==> config.mk <==
export PLATFORM = ihp-sg13g2
export DESIGN_NAME = bridge_ctrl_flat
export DESIGN_NICKNAME = d
export VERILOG_FILES = /design/src/rtl/bridge_ctrl_if.sv /design/src/rtl/bridge_ctrl.sv /design/src/flat_wrapper.sv
export SDC_FILE = /design/constraint.sdc
export NUM_CORES = 1
export LEC_CHECK = 0
export ABC_AREA = 1
export BUFFER_PORTS_ARGS = -buffer_cell sg13g2_buf_2
export CAP_MARGIN = 40
export CORE_MARGIN = 20
export CORE_UTILIZATION = 30
export DETAILED_ROUTE_END_ITERATION = 8
export GPL_TIMING_DRIVEN = 0
export PLACE_DENSITY = 0.69
export SETUP_SLACK_MARGIN = 0.15
export SLEW_MARGIN = 20
export SYNTH_ARGS = -nofsm -noshare
export SYNTH_HDL_FRONTEND = slang
export SYNTH_SLANG_ARGS = --single-unit
==> constraint.sdc <==
create_clock -name clk -period 2.05 [get_ports clk]
set_input_delay 0.615 -clock clk [delete_from_list [all_inputs] [get_ports clk]]
set_output_delay 0.615 -clock clk [all_outputs]
set_load 0.02 [all_outputs]
==> src/rtl/bridge_ctrl_if.sv <==
// CPU-side MEM-stage bus of the data bridge.
// Master is the pipeline, slave is bridge_ctrl.
interface bridge_ctrl_if;
  logic        cpu_req;
  logic        cpu_we;
  logic [31:0] cpu_addr;
  logic [31:0] cpu_wdata;
  logic        cpu_stall;
  logic [31:0] cpu_rdata;
  logic [1:0]  cpu_rsel;
  logic        addr_err;

  modport master (
    output cpu_req,
    output cpu_we,
    output cpu_addr,
    output cpu_wdata,
    input  cpu_stall,
    input  cpu_rdata,
    input  cpu_rsel,
    input  addr_err
  );

  modport slave (
    input  cpu_req,
    input  cpu_we,
    input  cpu_addr,
    input  cpu_wdata,
    output cpu_stall,
    output cpu_rdata,
    output cpu_rsel,
    output addr_err
  );
endinterface

==> src/rtl/bridge_ctrl.sv <==
// Data-side bridge: routes MEM-stage accesses to data memory
// or one of two 3-word devices; device loads stall two cycles.
module bridge_ctrl #(
  parameter logic [31:0] DM_TOP    = 32'h0000_2fff,
  parameter logic [31:0] DEV0_BASE = 32'h0000_7f00,
  parameter logic [31:0] DEV1_BASE = 32'h0000_7f10
) (
  input  logic        clk,
  input  logic        reset,
  bridge_ctrl_if.slave cpu,
  output logic        dm_we,
  output logic [31:0] dm_addr,
  input  logic [31:0] dm_rdata,
  output logic        dev0_we,
  output logic        dev1_we,
  output logic [1:0]  dev_addr,
  output logic [31:0] dev_wdata,
  input  logic [31:0] dev0_rdata,
  input  logic [31:0] dev1_rdata,
  input  logic        dev0_irq,
  input  logic        dev1_irq,
  output logic [5:0]  hw_int
);

  localparam logic [31:0] DEV0_LAST = DEV0_BASE + 32'd11;
  localparam logic [31:0] DEV1_LAST = DEV1_BASE + 32'd11;

  typedef enum logic [1:0] {
    IDLE,
    DEV_RD,
    DONE
  } state_t;

  state_t      state;
  logic        sel_q;
  logic [1:0]  off_q;
  logic [31:0] rdata_q;

  logic dm_hit;
  logic dev0_hit;
  logic dev1_hit;
  logic dev_hit;
  logic aligned;
  logic idle;
  logic go;
  logic rd_go;

  assign aligned  = cpu.cpu_addr[1:0] == 2'b00;
  assign dm_hit   = cpu.cpu_addr <= DM_TOP;
  assign dev0_hit = (cpu.cpu_addr >= DEV0_BASE) &&
                    (cpu.cpu_addr <= DEV0_LAST);
  assign dev1_hit = (cpu.cpu_addr >= DEV1_BASE) &&
                    (cpu.cpu_addr <= DEV1_LAST);
  assign dev_hit  = dev0_hit | dev1_hit;

  // Reset gates every strobe, stall and return path.
  assign idle  = reset && (state == IDLE);
  assign go    = idle && cpu.cpu_req && aligned;
  assign rd_go = go && !cpu.cpu_we && dev_hit;

  assign cpu.addr_err = idle && cpu.cpu_req &&
                        (!(dm_hit || dev_hit) || !aligned);

  assign dm_we   = go && cpu.cpu_we && dm_hit;
  assign dev0_we = go && cpu.cpu_we && dev0_hit;
  assign dev1_we = go && cpu.cpu_we && dev1_hit;

  assign dm_addr   = cpu.cpu_addr;
  assign dev_wdata = cpu.cpu_wdata;
  assign dev_addr  = (state == DEV_RD) ? off_q
                                       : cpu.cpu_addr[3:2];

  assign cpu.cpu_stall = rd_go || (reset && state == DEV_RD);

  always_comb begin
    cpu.cpu_rsel  = 2'b00;
    cpu.cpu_rdata = 32'h0;
    if (go && !cpu.cpu_we && dm_hit) begin
      cpu.cpu_rsel  = 2'b01;
      cpu.cpu_rdata = dm_rdata;
    end else if (reset && state == DONE) begin
      cpu.cpu_rsel  = 2'b10;
      cpu.cpu_rdata = rdata_q;
    end
  end

  always_ff @(posedge clk) begin
    if (!reset) begin
      state   <= IDLE;
      sel_q   <= 1'b0;
      off_q   <= 2'b00;
      rdata_q <= 32'h0;
      hw_int  <= 6'h0;
    end else begin
      hw_int <= {4'b0000, dev1_irq, dev0_irq};
      unique case (state)
        IDLE: begin
          if (rd_go) begin
            state <= DEV_RD;
            sel_q <= dev1_hit;
            off_q <= cpu.cpu_addr[3:2];
          end
        end
        DEV_RD: begin
          rdata_q <= sel_q ? dev1_rdata : dev0_rdata;
          state   <= DONE;
        end
        DONE:    state <= IDLE;
        default: state <= IDLE;
      endcase
    end
  end

endmodule
==> src/flat_wrapper.sv <==
// flat-port wrapper written by rule: the top's interface ports become plain ports
module bridge_ctrl_flat 
#(
  parameter logic [31:0] DM_TOP    = 32'h0000_2fff,
  parameter logic [31:0] DEV0_BASE = 32'h0000_7f00,
  parameter logic [31:0] DEV1_BASE = 32'h0000_7f10
)
  (clk, reset, dm_we, dm_addr, dm_rdata, dev0_we, dev1_we, dev_addr, dev_wdata, dev0_rdata, dev1_rdata, dev0_irq, dev1_irq, hw_int, cpu_cpu_req, cpu_cpu_we, cpu_cpu_addr, cpu_cpu_wdata, cpu_cpu_stall, cpu_cpu_rdata, cpu_cpu_rsel, cpu_addr_err);
  bridge_ctrl_if cpu_i ();
  input  logic clk;
  input  logic reset;
  output logic dm_we;
  output logic [31:0] dm_addr;
  input  logic [31:0] dm_rdata;
  output logic dev0_we;
  output logic dev1_we;
  output logic [1:0] dev_addr;
  output logic [31:0] dev_wdata;
  input  logic [31:0] dev0_rdata;
  input  logic [31:0] dev1_rdata;
  input  logic dev0_irq;
  input  logic dev1_irq;
  output logic [5:0] hw_int;
  input wire logic [$bits(cpu_i.cpu_req)-1:0] cpu_cpu_req;
  input wire logic [$bits(cpu_i.cpu_we)-1:0] cpu_cpu_we;
  input wire logic [$bits(cpu_i.cpu_addr)-1:0] cpu_cpu_addr;
  input wire logic [$bits(cpu_i.cpu_wdata)-1:0] cpu_cpu_wdata;
  output wire logic [$bits(cpu_i.cpu_stall)-1:0] cpu_cpu_stall;
  output wire logic [$bits(cpu_i.cpu_rdata)-1:0] cpu_cpu_rdata;
  output wire logic [$bits(cpu_i.cpu_rsel)-1:0] cpu_cpu_rsel;
  output wire logic [$bits(cpu_i.addr_err)-1:0] cpu_addr_err;
  assign cpu_i.cpu_req = cpu_cpu_req;
  assign cpu_i.cpu_we = cpu_cpu_we;
  assign cpu_i.cpu_addr = cpu_cpu_addr;
  assign cpu_i.cpu_wdata = cpu_cpu_wdata;
  assign cpu_cpu_stall = cpu_i.cpu_stall;
  assign cpu_cpu_rdata = cpu_i.cpu_rdata;
  assign cpu_cpu_rsel = cpu_i.cpu_rsel;
  assign cpu_addr_err = cpu_i.addr_err;
  bridge_ctrl #(.DM_TOP(DM_TOP), .DEV0_BASE(DEV0_BASE), .DEV1_BASE(DEV1_BASE)) u_core (.clk(clk), .reset(reset), .cpu(cpu_i), .dm_we(dm_we), .dm_addr(dm_addr), .dm_rdata(dm_rdata), .dev0_we(dev0_we), .dev1_we(dev1_we), .dev_addr(dev_addr), .dev_wdata(dev_wdata), .dev0_rdata(dev0_rdata), .dev1_rdata(dev1_rdata), .dev0_irq(dev0_irq), .dev1_irq(dev1_irq), .hw_int(hw_int));
endmodule
Word-level counts from Yosys, hierarchy flattened
Cells that the tools add are included.

Equality and inequality tests: 3. Order comparisons: 5. Bitwise operators: 1. Muxes and demuxes: 8. Reduce and logical (&&, ||, !) cells: 24.

Operators by type and width (count): 2-to-1 mux 32 bit (3); greater-or-equal comparator 32 x 15 -> 1 bit (second input constant) (2); less-or-equal comparator 32 x 15 -> 1 bit (second input constant) (2); less-or-equal comparator 32 x 14 -> 1 bit (second input constant) (1); logical AND 1 bit (15); 2-to-1 mux 2 bit (4); zero test 2 bit (2); one-hot mux 2 bit (2 select lines) (1); zero test 1 bit (3); logical OR 1 bit (3); equality test 2 x 1 -> 1 bit (second input constant) (1); equality test 2 bit (second input constant) (1); != test 2 x 1 -> 1 bit (second input constant) (1); AND reduction 2 bit (1); bitwise OR 1 bit (1).

Flip-flop bits (word level): 43. Bits of input ports: 166. Output and inout bits: 111. Logic and storage cells: 47.

Depth between registers and ports, before layout
Gate-level depths: netlist (run 1).

Depth in word-level cells: 8. Depth in mapped cells: 11.

Least setup slack after synthesis (run 1)
Ideal clock, no wire load.

Path type: input to output. Start point: in cpu_cpu_addr[27]. End point: out cpu_cpu_rdata[10]. Cell stages on the path: 8. Path slack: 0.081 ns. Arrival: 1.354 ns. Path buffers: 2. Cells stage by stage: nor2_2 nand2_2 nor2_2 nand4_1 nor2b_2 buf_8 buf_16 a21o_1.

Longest elaborated chain between the ends: 3.

Ends and longest elaborated chain: start: declaration (RTL line flat_wrapper.sv:26) `input wire logic [$bits(cpu_i.cpu_addr)-1:0] cpu_cpu_addr;`; less-or-equal comparator 32 x 14 -> 1 bit (RTL line bridge_ctrl.sv:49) `assign dm_hit = cpu.cpu_addr <= DM_TOP;`; logical AND 1 bit (RTL line bridge_ctrl.sv:78) `if (go && !cpu.cpu_we && dm_hit) begin`; 2-to-1 mux 32 bit (RTL line bridge_ctrl.sv:78); end: declaration (RTL line flat_wrapper.sv:29) `output wire logic [$bits(cpu_i.cpu_rdata)-1:0] cpu_cpu_rdata;`.

No other way between the ends.

Worst setup path in the final report (run 1)
Start point: in cpu_cpu_addr[20]. End point: out cpu_cpu_rdata[6].

Same word-level chain as after synthesis.

==> impl_metrics.ini, run 1 <==
[worst_setup_path]
cp_arrival_ps = 1620
start_kind = input port
cpLargestDelayFamily = simple AND/OR/NAND/NOR gates
required_ps = 1430
worstPathCellList = buf_16 -> nor2_2 -> nand2_2 -> nor2_2 -> nand4_1 -> nor2b_2 -> buf_8 -> buf_16 -> buf_16 -> a21o_1 -> buf_8
crit_path_top_delay_cell = sg13g2_nand4_1
cp_num_buf_inv = 5
worst-path-max-fanout = 8
critical-path-top-cell-by-count = sg13g2_buf_16
critPathMaxStageDelay_ps = 180
critPathCaptureType = primary output
cp_num_cells = 11
r2r.worst_path.cells = 8
timing_worst_setup_path_type = input port to primary output

[die]
placementRows = 34
placeableCoreArea_sq_um = 17000
floorplan.io_pins = 277
start_util_pct = 31.2
die_area_sq_um = 29900
horizontal_extent_of_the_die_microns = 173
die_h_microns = 173
tapcell_count = 0

[sta]
max_freq_mhz = 447
slew-limit-headroom_pct = 91.1
timing_worst_slew_pin_value_ps = 222
final.period_utilization_pct = 109
final.setup.worst_slack_ps = -188
tns_setup_ps = -5280
fin_skew_ps = 8.99
unrepaired_setup_endpoints_after_global_routing = yes
report.final.hold_viol_count = 0
final-max-slew-violation-count = 0
timing.final.setup_violations = 37
post-route-min-period_ps = 2240
pins_over_their_fanout_limit = 0

[cells_and_area]
final_area_sq_um = 8970
final_nets = 917
drive_above_1_share_pct = 39.6
final_core_util_pct = 52.7
antennaDiodeCount = 0
layout_stage_area_growth_over_the_synthesis_result_pct = 69.0

[run]
max_cap_viols = 0

[outcome]
run_status = finished, violations left
violations = setup timing

[yosys]
syn_avg_cell_area_sq_um = 12.9
synth_largest_type_area_fraction_pct = 36.0
synth-seq-cells = 39
synthesis.yosys.warnings = 1
synth_top_cells_by_area = sg13g2_dfrbpq_1 (36%), sg13g2_buf_1 (12%), sg13g2_a221oi_1 (8.7%)
synth_seq_area_share_pct = 36.0
postSynthCellCount = 411
synthDominantAreaCellType = sg13g2_dfrbpq_1
distinct_cell_type_count_after_synthesis = 26
syn-cell-area_sq_um = 5310

[placed_design]
place.gp.congestion = 0.665
place_ws_ps = -369
placement.cell_area_sq_um = 7940
detailed_place_hpwl_microns = 17300
io_buffers = 240

[routing]
wl_metal3_microns = 9190
wl_metal4_microns = 364
avgRoutedWirePerCell_microns = 27.2
drt_pre_antenna_iters = 4
via_count = 3596
drt_drc_violations_left = 0
final_antenna_net_count = 0
iter_0_drt_violations = 196
detail_route.vias_per_cell = 4.79
highest_layer = Metal4
metal2_routed_wirelength_after_detailed_routing_microns = 10800
postRouteWirelength_microns = 20400

[global_route]
first_global_vias = 3893
initial_antenna_violation_count = 0
grt.overflow.total = 0
grt_pass1_wl_microns = 28900
grt_start_max_net_pins = 9
track_usage_pct = 8.78

[clocking]
htree_num_levels = 3
tritoncts = built
hold_fix_buffers_at_cts = 0
cts_buffer_depth = 2
cts.root.buffer_cell = sg13g2_buf_4
worst_setup_hold_path_clk_slew_ps = 50
cts_made_buffers = 9
clk_latency_ps = 230
cts_num_sinks = 39

[min_path]
holdPathStages = 2
worstHoldPathType = flop to flop

[power]
total_leakage_power_nw = 572
vdd_ir_drop_max_v = 0.00361
report.power.total_mw = 1.66
power_density_nw_per_um2 = 185
-- worst reg2reg max path: cells and delay by family (launching register included) --
kind	cells	stage delay (ps)
compound gates	1	130
buf+inv	6	830
simple gates	1	30
flops	1	190
-- flip-flops by register name, indices dropped and copies added (netlist names) --
signal and count:
u_core.hw_int 2, u_core.rdata_q 32, u_core.sel_q 1, u_core.off_q 2
u_core.state 2
-- final cells by class --
cell class,instances,area [sq um]
timing repair buffer,288,3180
multi-input combinational,234,2380
buffer,93,809
inverter,43,240
clock buffer,9,131
sequential,39,1910
fill,1023,8050
clock inverter,1,5.44
tie,43,312
-- cell usage in the layout, fill, tap and decap left out, types with 32 or more instances in the layout --
cell type and n:
sg13g2_a21o_1 32, sg13g2_buf_2 219, sg13g2_a221oi_1 32, sg13g2_buf_1 122
sg13g2_tiehi 39, sg13g2_nand2_1 50, sg13g2_inv_1 43, sg13g2_a21oi_1 35
sg13g2_dfrbpq_1 39, sg13g2_and2_1 33
-- metal layers --
layer   up-vias  track usage [%]
Metal1     1955                -
Metal2     1585             21.4
Metal3       56             14.5
Metal4        0                0
Metal5        -                0
-- cells in the mapped netlist --
library cell and instances:
sg13g2_nor2_1 15, sg13g2_buf_2 2, sg13g2_nor2b_2 1, sg13g2_a21o_1 32, sg13g2_and2_1 33, sg13g2_buf_16 3, sg13g2_nor2_2 11, sg13g2_a21oi_2 1
sg13g2_nand4_1 1, sg13g2_inv_1 43, sg13g2_nor2b_1 3, sg13g2_nand2b_1 3, sg13g2_tielo 1, sg13g2_nand3_1 1, sg13g2_buf_1 87, sg13g2_o21ai_1 2
sg13g2_a21oi_1 36, sg13g2_nand2_1 53, sg13g2_nor3_2 1, sg13g2_tiehi 1, sg13g2_nor3_1 3, sg13g2_buf_8 1, sg13g2_a221oi_1 32, sg13g2_and3_1 1
sg13g2_nand2_2 5, sg13g2_dfrbpq_1 39
-- path summary, 6_finish.rpt --
path | slack, ps | startpoint | end
hold reg to reg | 310 | u_core.rdata_q[31] | u_core.rdata_q[31]
setup / recovery | -190 | cpu_cpu_addr[20] | cpu_cpu_rdata[6]
hold / removal | 310 | u_core.rdata_q[31] | u_core.rdata_q[31]
setup reg to reg | 730 | u_core.state[1] | u_core.rdata_q[7]
-- cells by family after synthesis --
kind of cell	Yosys count	synth area share, %
compound gates	103	23.2
buf+inv	136	19.7
flops	39	36.0
other cells	2	0.273
simple gates	131	20.9
-- what timing repair did --
| action | CTS | global route |
|---|---|---|
| gates resized for setup | 42 | 25 |
| endpoints found under the setup margin | 38 | 40 |
| setup buffers | 23 | 3 |
| pin swaps | 22 | 14 |
-- report_power, final --
group	total, mW	switching (mW)	internal [mW]
Sequential	1.03	0.000312	1.03
Combinational	0.280	0.133	0.147
Clock	0.350	0.187	0.163
Total	1.66	0.320	1.34
-- per-stage QoR --
| stage | hold WS, ps | std cells |
|---|---|---|
| after detailed placement | 294 | 714 |
| final | 306 | 750 |
| after floorplan | 279 | 452 |
| after global placement | 292 | 692 |
| after CTS | 307 | 747 |
| after global routing | 320 | 750 |
Note: power is estimated with default switching activity, not from simulation.
==> inputs of run 2 (changes only) <==
--- a/config.mk
+++ b/config.mk
@@ -8,11 +8,13 @@
 export ABC_AREA = 1
 export BUFFER_PORTS_ARGS = -buffer_cell sg13g2_buf_2
 export CAP_MARGIN = 40
+export CELL_PAD_IN_SITES_DETAIL_PLACEMENT = 0
+export CELL_PAD_IN_SITES_GLOBAL_PLACEMENT = 1
 export CORE_MARGIN = 20
-export CORE_UTILIZATION = 30
+export CORE_UTILIZATION = 28
 export DETAILED_ROUTE_END_ITERATION = 8
 export GPL_TIMING_DRIVEN = 0
-export PLACE_DENSITY = 0.69
+export PLACE_DENSITY = 0.89
 export SETUP_SLACK_MARGIN = 0.15
 export SLEW_MARGIN = 20
 export SYNTH_ARGS = -nofsm -noshare
==> constraint.sdc (replaced) <==
create_clock -name clk -period 2.3 [get_ports clk]
set_input_delay 0.69 -clock clk [delete_from_list [all_inputs] [get_ports clk]]
set_output_delay 0.69 -clock clk [all_outputs]
set_load 0.02 [all_outputs]
==> run 2 against run 1 <==
Highest routed layer unchanged. Die area rose by 5.5%. The run still ends with setup timing unresolved. Hold slack worse by 2.8 ps. Cell area up 0.14%. Worst setup slack worse by 34 ps. Flip-flop and latch count is the same. Total power decreased by 11%. Combinational power down 9.3%. First-iteration DRC count down 17%. Cell count up 0.13%. Clock skew about the same. Wire length rose by 0.58%. Sequential power shrank 11%.
==> impl_metrics.ini, run 2 (synthesized netlist as in run 1, its figures left out) <==
[placed_design]
io_buffers = 240
place.gp.congestion = 0.655
placement.cell_area_sq_um = 7940
detailed_place_hpwl_microns = 17400
place_ws_ps = -319

[worst_setup_path]
setup.reg_to_reg.worst_slack_ps = 1110
timing_worst_setup_path_type = input port to primary output
start_kind = input port
worst-path-max-fanout = 2
critPathMaxStageDelay_ps = 150
required_ps = 1610
cp_arrival_ps = 1830
crit_path_top_delay_cell = sg13g2_nand4_1
critPathCaptureType = primary output
rr_endpoint = u_core.rdata_q[20]
critical-path-top-cell-by-count = sg13g2_buf_1
r2r.worst_path.cells = 6
regToRegStartpoint = u_core.sel_q
worstPathCellList = buf_2 -> nor2_2 -> nand2_2 -> nor2_2 -> nand4_1 -> buf_1 -> buf_1 -> buf_1 -> buf_1 -> buf_1 -> buf_1 -> buf_2 -> nand2b_1 -> a21oi_1 -> buf_2

[routing]
final_antenna_net_count = 0
postRouteWirelength_microns = 20500
metal2_routed_wirelength_after_detailed_routing_microns = 10900
drt_drc_violations_left = 0
detail_route.vias_per_cell = 4.75
wl_metal3_microns = 9360
wl_metal4_microns = 295
via_count = 3570
avgRoutedWirePerCell_microns = 27.3
drt_pre_antenna_iters = 4
iter_0_drt_violations = 163

[global_route]
initial_antenna_violation_count = 0
grt.overflow.total = 0
first_global_vias = 3867
top_usage_layer = Metal2
global_route.usage.metal3_pct = 13.5
grt_pass1_wl_microns = 28400
track_usage_pct = 8.25
gr-usage-metal2_pct = 20.0
metal4_usage_pct = 0.217
grt_start_max_net_pins = 9

[cells_and_area]
final_nets = 918
largest_register_ffs = 32
drive_above_1_share_pct = 39.4
final_area_sq_um = 8990
most-common-layout-cells = sg13g2_buf_2 (223), sg13g2_buf_1 (122), sg13g2_nand2_1 (50), sg13g2_inv_1 (43)
final_core_util_pct = 49.5
regMostFlops = u_core.rdata_q
layout_commonest_cell = sg13g2_buf_2
layout_stage_area_growth_over_the_synthesis_result_pct = 69.3
num-fill-cells = 1104
antennaDiodeCount = 0

[sta]
tns_setup_ps = -3170
post-route-min-period_ps = 2520
final.setup.worst_slack_ps = -223
pins_over_their_fanout_limit = 0
final.period_utilization_pct = 110
max_freq_mhz = 396
timing_worst_slew_pin_value_ps = 203
timing.final.setup_violations = 36
fin_skew_ps = 9.02
report.final.hold_viol_count = 0
unrepaired_setup_endpoints_after_global_routing = yes
slew-limit-headroom_pct = 91.9
final-max-slew-violation-count = 0

[power]
vdd_ir_drop_max_v = 0.00360
power_density_nw_per_um2 = 164
total_leakage_power_nw = 642

[clocking]
worst_setup_hold_path_clk_slew_ps = 40
htree_num_levels = 3
cts_made_buffers = 9
clk_latency_ps = 230
tritoncts = built
hold_fix_buffers_at_cts = 0
cts.root.buffer_cell = sg13g2_buf_4
cts_buffer_depth = 2
cts_num_sinks = 39

[die]
start_util_pct = 29.2
die_area_sq_um = 31600
placeableCoreArea_sq_um = 18200
horizontal_extent_of_the_die_microns = 178
placementRows = 35
floorplan.io_pins = 277
die_h_microns = 178
tapcell_count = 0

[min_path]
holdPathStages = 2
worstHoldPathType = flop to flop
min_delay_worst_endpoint = u_core.rdata_q[7]
worst_hold_startpoint = u_core.rdata_q[7]

[outcome]
violations = setup timing
run_status = finished, violations left

[run]
max_cap_viols = 0
-- run 2: timing repair --
action,4_1_cts,5_1_grt
gates resized for setup,38,28
setup buffers,22,5
setup endpoints to repair,36,39
pin swaps,14,19
gates cloned,0,0
-- run 2: per-stage QoR --
stage	hold slack [ps]	total power, mW	instances
finish	303	1.47	751
global route	320	1.53	751
CTS	304	1.47	746
detailed placement	292	1.16	714
global placement	291	1.15	692
floorplan	279	1.02	452
-- run 2: critical path: cells and delay by family --
kind	cells	cell delay (ps)
buffers and inverters	9	700
and+or+nand+nor	5	380
AOI/OAI and AO/OA	1	50
-- run 2: worst max path at each step --
stage,from,end,slack (ps),cells after the start
finish,cpu_cpu_addr[24],cpu_addr_err,-220,15
global route,cpu_cpu_addr[19],cpu_addr_err,-270,15
CTS,cpu_cpu_addr[26],cpu_addr_err,-100,15
detailed placement,cpu_cpu_addr[16],cpu_cpu_rdata[20],-320,11
global placement,reset,cpu_cpu_rdata[26],-190,7
floorplan,cpu_cpu_addr[27],cpu_cpu_rdata[10],180,8
-- run 2: area by class of cell --
type / count / area (sq um) / share of cell area, %
Tie cell: 43 / 312 / 3.47
Sequential cell: 39 / 1910 / 21.3
Multi-Input combinational cell: 234 / 2370 / 26.4
Timing Repair Buffer: 289 / 3200 / 35.7
Inverter: 43 / 240 / 2.67
Clock inverter: 1 / 5.44 / 0.0606
Buffer: 93 / 811 / 9.02
Clock buffer: 9 / 131 / 1.45
-- run 2: metal layers --
metal | up-vias | share of wire (%)
Metal1 | 1957 | -
Metal2 | 1568 | 53
Metal3 | 45 | 46
Metal4 | 0 | 1.4
Metal5 | - | 0
-- run 2: power breakdown --
group | switching (mW) | internal (mW)
clock network | 0.158 | 0.145
logic | 0.120 | 0.134
registers | 0.000196 | 0.916
total | 0.278 | 1.20
==> inputs of run 3 (changes only) <==
==> constraint.sdc (replaced) <==
create_clock -name clk -period 2.3 [get_ports clk]
set_input_delay 0 -clock clk [delete_from_list [all_inputs] [get_ports clk]]
set_output_delay 0 -clock clk [all_outputs]
set_load 0.02 [all_outputs]
==> run 3 against run 2 <==
The flow now finishes without violations. Non-clock buffer count rose by 33. Flip-flop and latch count did not move. Wire length rose by 1.4%. Core utilization rose by 0.40 points. Cell count rose by 4.4%. Count of clock-buffer cells in the layout did not move. Total power rose by 1.8%. Largest cell class unchanged.
==> impl_metrics.ini, run 3 (synthesized netlist as in run 1, its figures left out) <==
[outcome]
run_status = finished clean

[cells_and_area]
most-common-layout-cells = sg13g2_buf_2 (242), sg13g2_buf_1 (109), sg13g2_dlygate4sd3_1 (60), sg13g2_nand2_1 (53), sg13g2_inv_1 (44)
largest_register_ffs = 32
drive_above_1_share_pct = 34.9
layout_commonest_cell = sg13g2_buf_2
num-fill-cells = 1100
regMostFlops = u_core.rdata_q
final_nets = 951
layout_stage_area_growth_over_the_synthesis_result_pct = 70.6
layout.cells.non_filler = 784
antennaDiodeCount = 0

[routing]
via_count = 3710
wl_metal3_microns = 9460
avgRoutedWirePerCell_microns = 26.5
metal2_routed_wirelength_after_detailed_routing_microns = 10900
drt_drc_violations_left = 0
final_antenna_net_count = 0
wl_metal4_microns = 426
iter_0_drt_violations = 216
drt_pre_antenna_iters = 4
postRouteWirelength_microns = 20800
detail_route.vias_per_cell = 4.73

[clocking]
cts.root.buffer_cell = sg13g2_buf_4
cts_made_buffers = 9
cts_num_sinks = 39
tritoncts = built
cts_buffer_depth = 2
worst_setup_hold_path_clk_slew_ps = 40
htree_num_levels = 3
clk_latency_ps = 230

[worst_setup_path]
crit_path_top_delay_cell = sg13g2_dlygate4sd3_1
cpLargestDelayFamily = buffers and inverters
timing_worst_setup_path_type = input port to primary output
worstPathCellList = dlygate4sd3_1 -> buf_2 -> inv_1 -> nor3_2 -> buf_1 -> buf_1 -> and2_1 -> a21o_1 -> buf_2
cp_arrival_ps = 1580
worst-path-max-fanout = 8
critPathMaxStageDelay_ps = 350
start_kind = input port
cp_num_buf_inv = 6
critPathCaptureType = primary output
required_ps = 2300

[min_path]
worstHoldPathType = input port to flop

[sta]
timing_worst_slew_pin_value_ps = 274
final.period_utilization_pct = 68.8
final-max-slew-violation-count = 0
max_freq_mhz = 632
timing.final.setup_violations = 0
fin_skew_ps = 8.83
fin_worst_hold_slack_ps = 10.6
slew-limit-headroom_pct = 89.1
tns_setup_ps = 0
pins_over_their_fanout_limit = 0
report.final.hold_viol_count = 0
post-route-min-period_ps = 1580
unrepaired_setup_endpoints_after_global_routing = no

[global_route]
grt.overflow.total = 0
first_global_vias = 4068
initial_antenna_violation_count = 0
metal4_usage_pct = 0.319
grt_start_max_net_pins = 9
track_usage_pct = 8.52
top_usage_layer = Metal2
gr-usage-metal2_pct = 20.8
global_route.usage.metal3_pct = 13.8
grt_pass1_wl_microns = 29500

[die]
floorplan.io_pins = 277
horizontal_extent_of_the_die_microns = 178
die_area_sq_um = 31600
start_util_pct = 29.2
die_h_microns = 178
placementRows = 35
tapcell_count = 0
placeableCoreArea_sq_um = 18200

[power]
total_leakage_power_nw = 633
clock_power_share_pct = 20.2
vdd_ir_drop_max_v = 0.00299
comb_power_share_pct = 18.7
switching_share_pct = 18.9
report.power.total_mw = 1.50
power_density_nw_per_um2 = 166
power_switching_uw = 284
power_frac_seq_pct = 61.1
intPower_mw = 1.22

[placed_design]
place.gp.congestion = 0.655
io_buffers = 240
detailed_place_hpwl_microns = 17400
placed_cells = 714

[run]
max_cap_viols = 0
[run 3: cell count changes in the layout (fill, tap and decap cells not counted), sizes merged]
| cell | change |
|---|---|
| buf | -27 |
| dlygate4sd3 | +60 |
[run 3: power by group through the flow]
| stage | registers, mW | logic, mW | clock network [mW] |
|---|---|---|---|
| final | 0.917 | 0.281 | 0.304 |
| after global routing | 0.915 | 0.301 | 0.339 |
| after CTS | 0.916 | 0.274 | 0.314 |
| after detailed placement | 0.928 | 0.232 | 0 |
| after global placement | 0.928 | 0.226 | 0 |
| after floorplan | 0.929 | 0.0927 | 0 |
[run 3: worst register-to-register path, stage by stage (launching register included)]
cell                  delay (ps)
sg13g2_dfrbpq_1              170
sg13g2_buf_1                 130
sg13g2_inv_1                 150
sg13g2_buf_1                 140
sg13g2_buf_1                 190
sg13g2_nand2_1                90
sg13g2_a221oi_1              140
sg13g2_dlygate4sd3_1         400
[run 3: final timing paths]
kind                            depth (start not counted)  slack [ps]              start            endpoint
worst max register to register                          7         760       u_core.sel_q  u_core.rdata_q[18]
worst min-delay path                                    3          10     dev1_rdata[22]  u_core.rdata_q[22]
worst max-delay path                                    9         720              reset   cpu_cpu_rdata[25]
worst min register to register                          2         300  u_core.rdata_q[7]   u_core.rdata_q[7]
[run 3: repair_timing]
| item | CTS | global route |
|---|---|---|
| hold endpoints to repair | 37 | 4 |
| gates resized for setup | 0 | 0 |
| hold buffers | 56 | 4 |
| setup buffers | 0 | 0 |
[run 3: metal layers]
metal / vias to the layer above / share of wire (%)
Metal5: - / 0
Metal4: 0 / 2.0
Metal3: 69 / 45
Metal2: 1620 / 52
Metal1: 2021 / -
[run 3: area by class of cell]
| cell class | count | area, sq um | area share [%] |
|---|---|---|---|
| plain buffers | 93 | 809 | 8.93 |
| clock buffers | 9 | 131 | 1.44 |
| tie cells | 43 | 312 | 3.44 |
| clock inverters | 1 | 5.44 | 0.0601 |
| flip-flops and latches | 39 | 1910 | 21.1 |
| multi-input cells | 234 | 2340 | 25.8 |
| repair buffers | 322 | 3320 | 36.6 |
| inverters | 43 | 234 | 2.58 |
[run 3: per-stage QoR]
stage / util (%) / instance area [sq um] / worst slack (ps)
3_5_place_dp: 43.7 / 7940 / 959
5_1_grt: 49.9 / 9060 / 554
2_1_floorplan: - / 5610 / 1360
3_3_place_gp: 42.9 / 7780 / 1190
4_1_cts: 49.5 / 8990 / 686
6_report: 49.9 / 9060 / 718
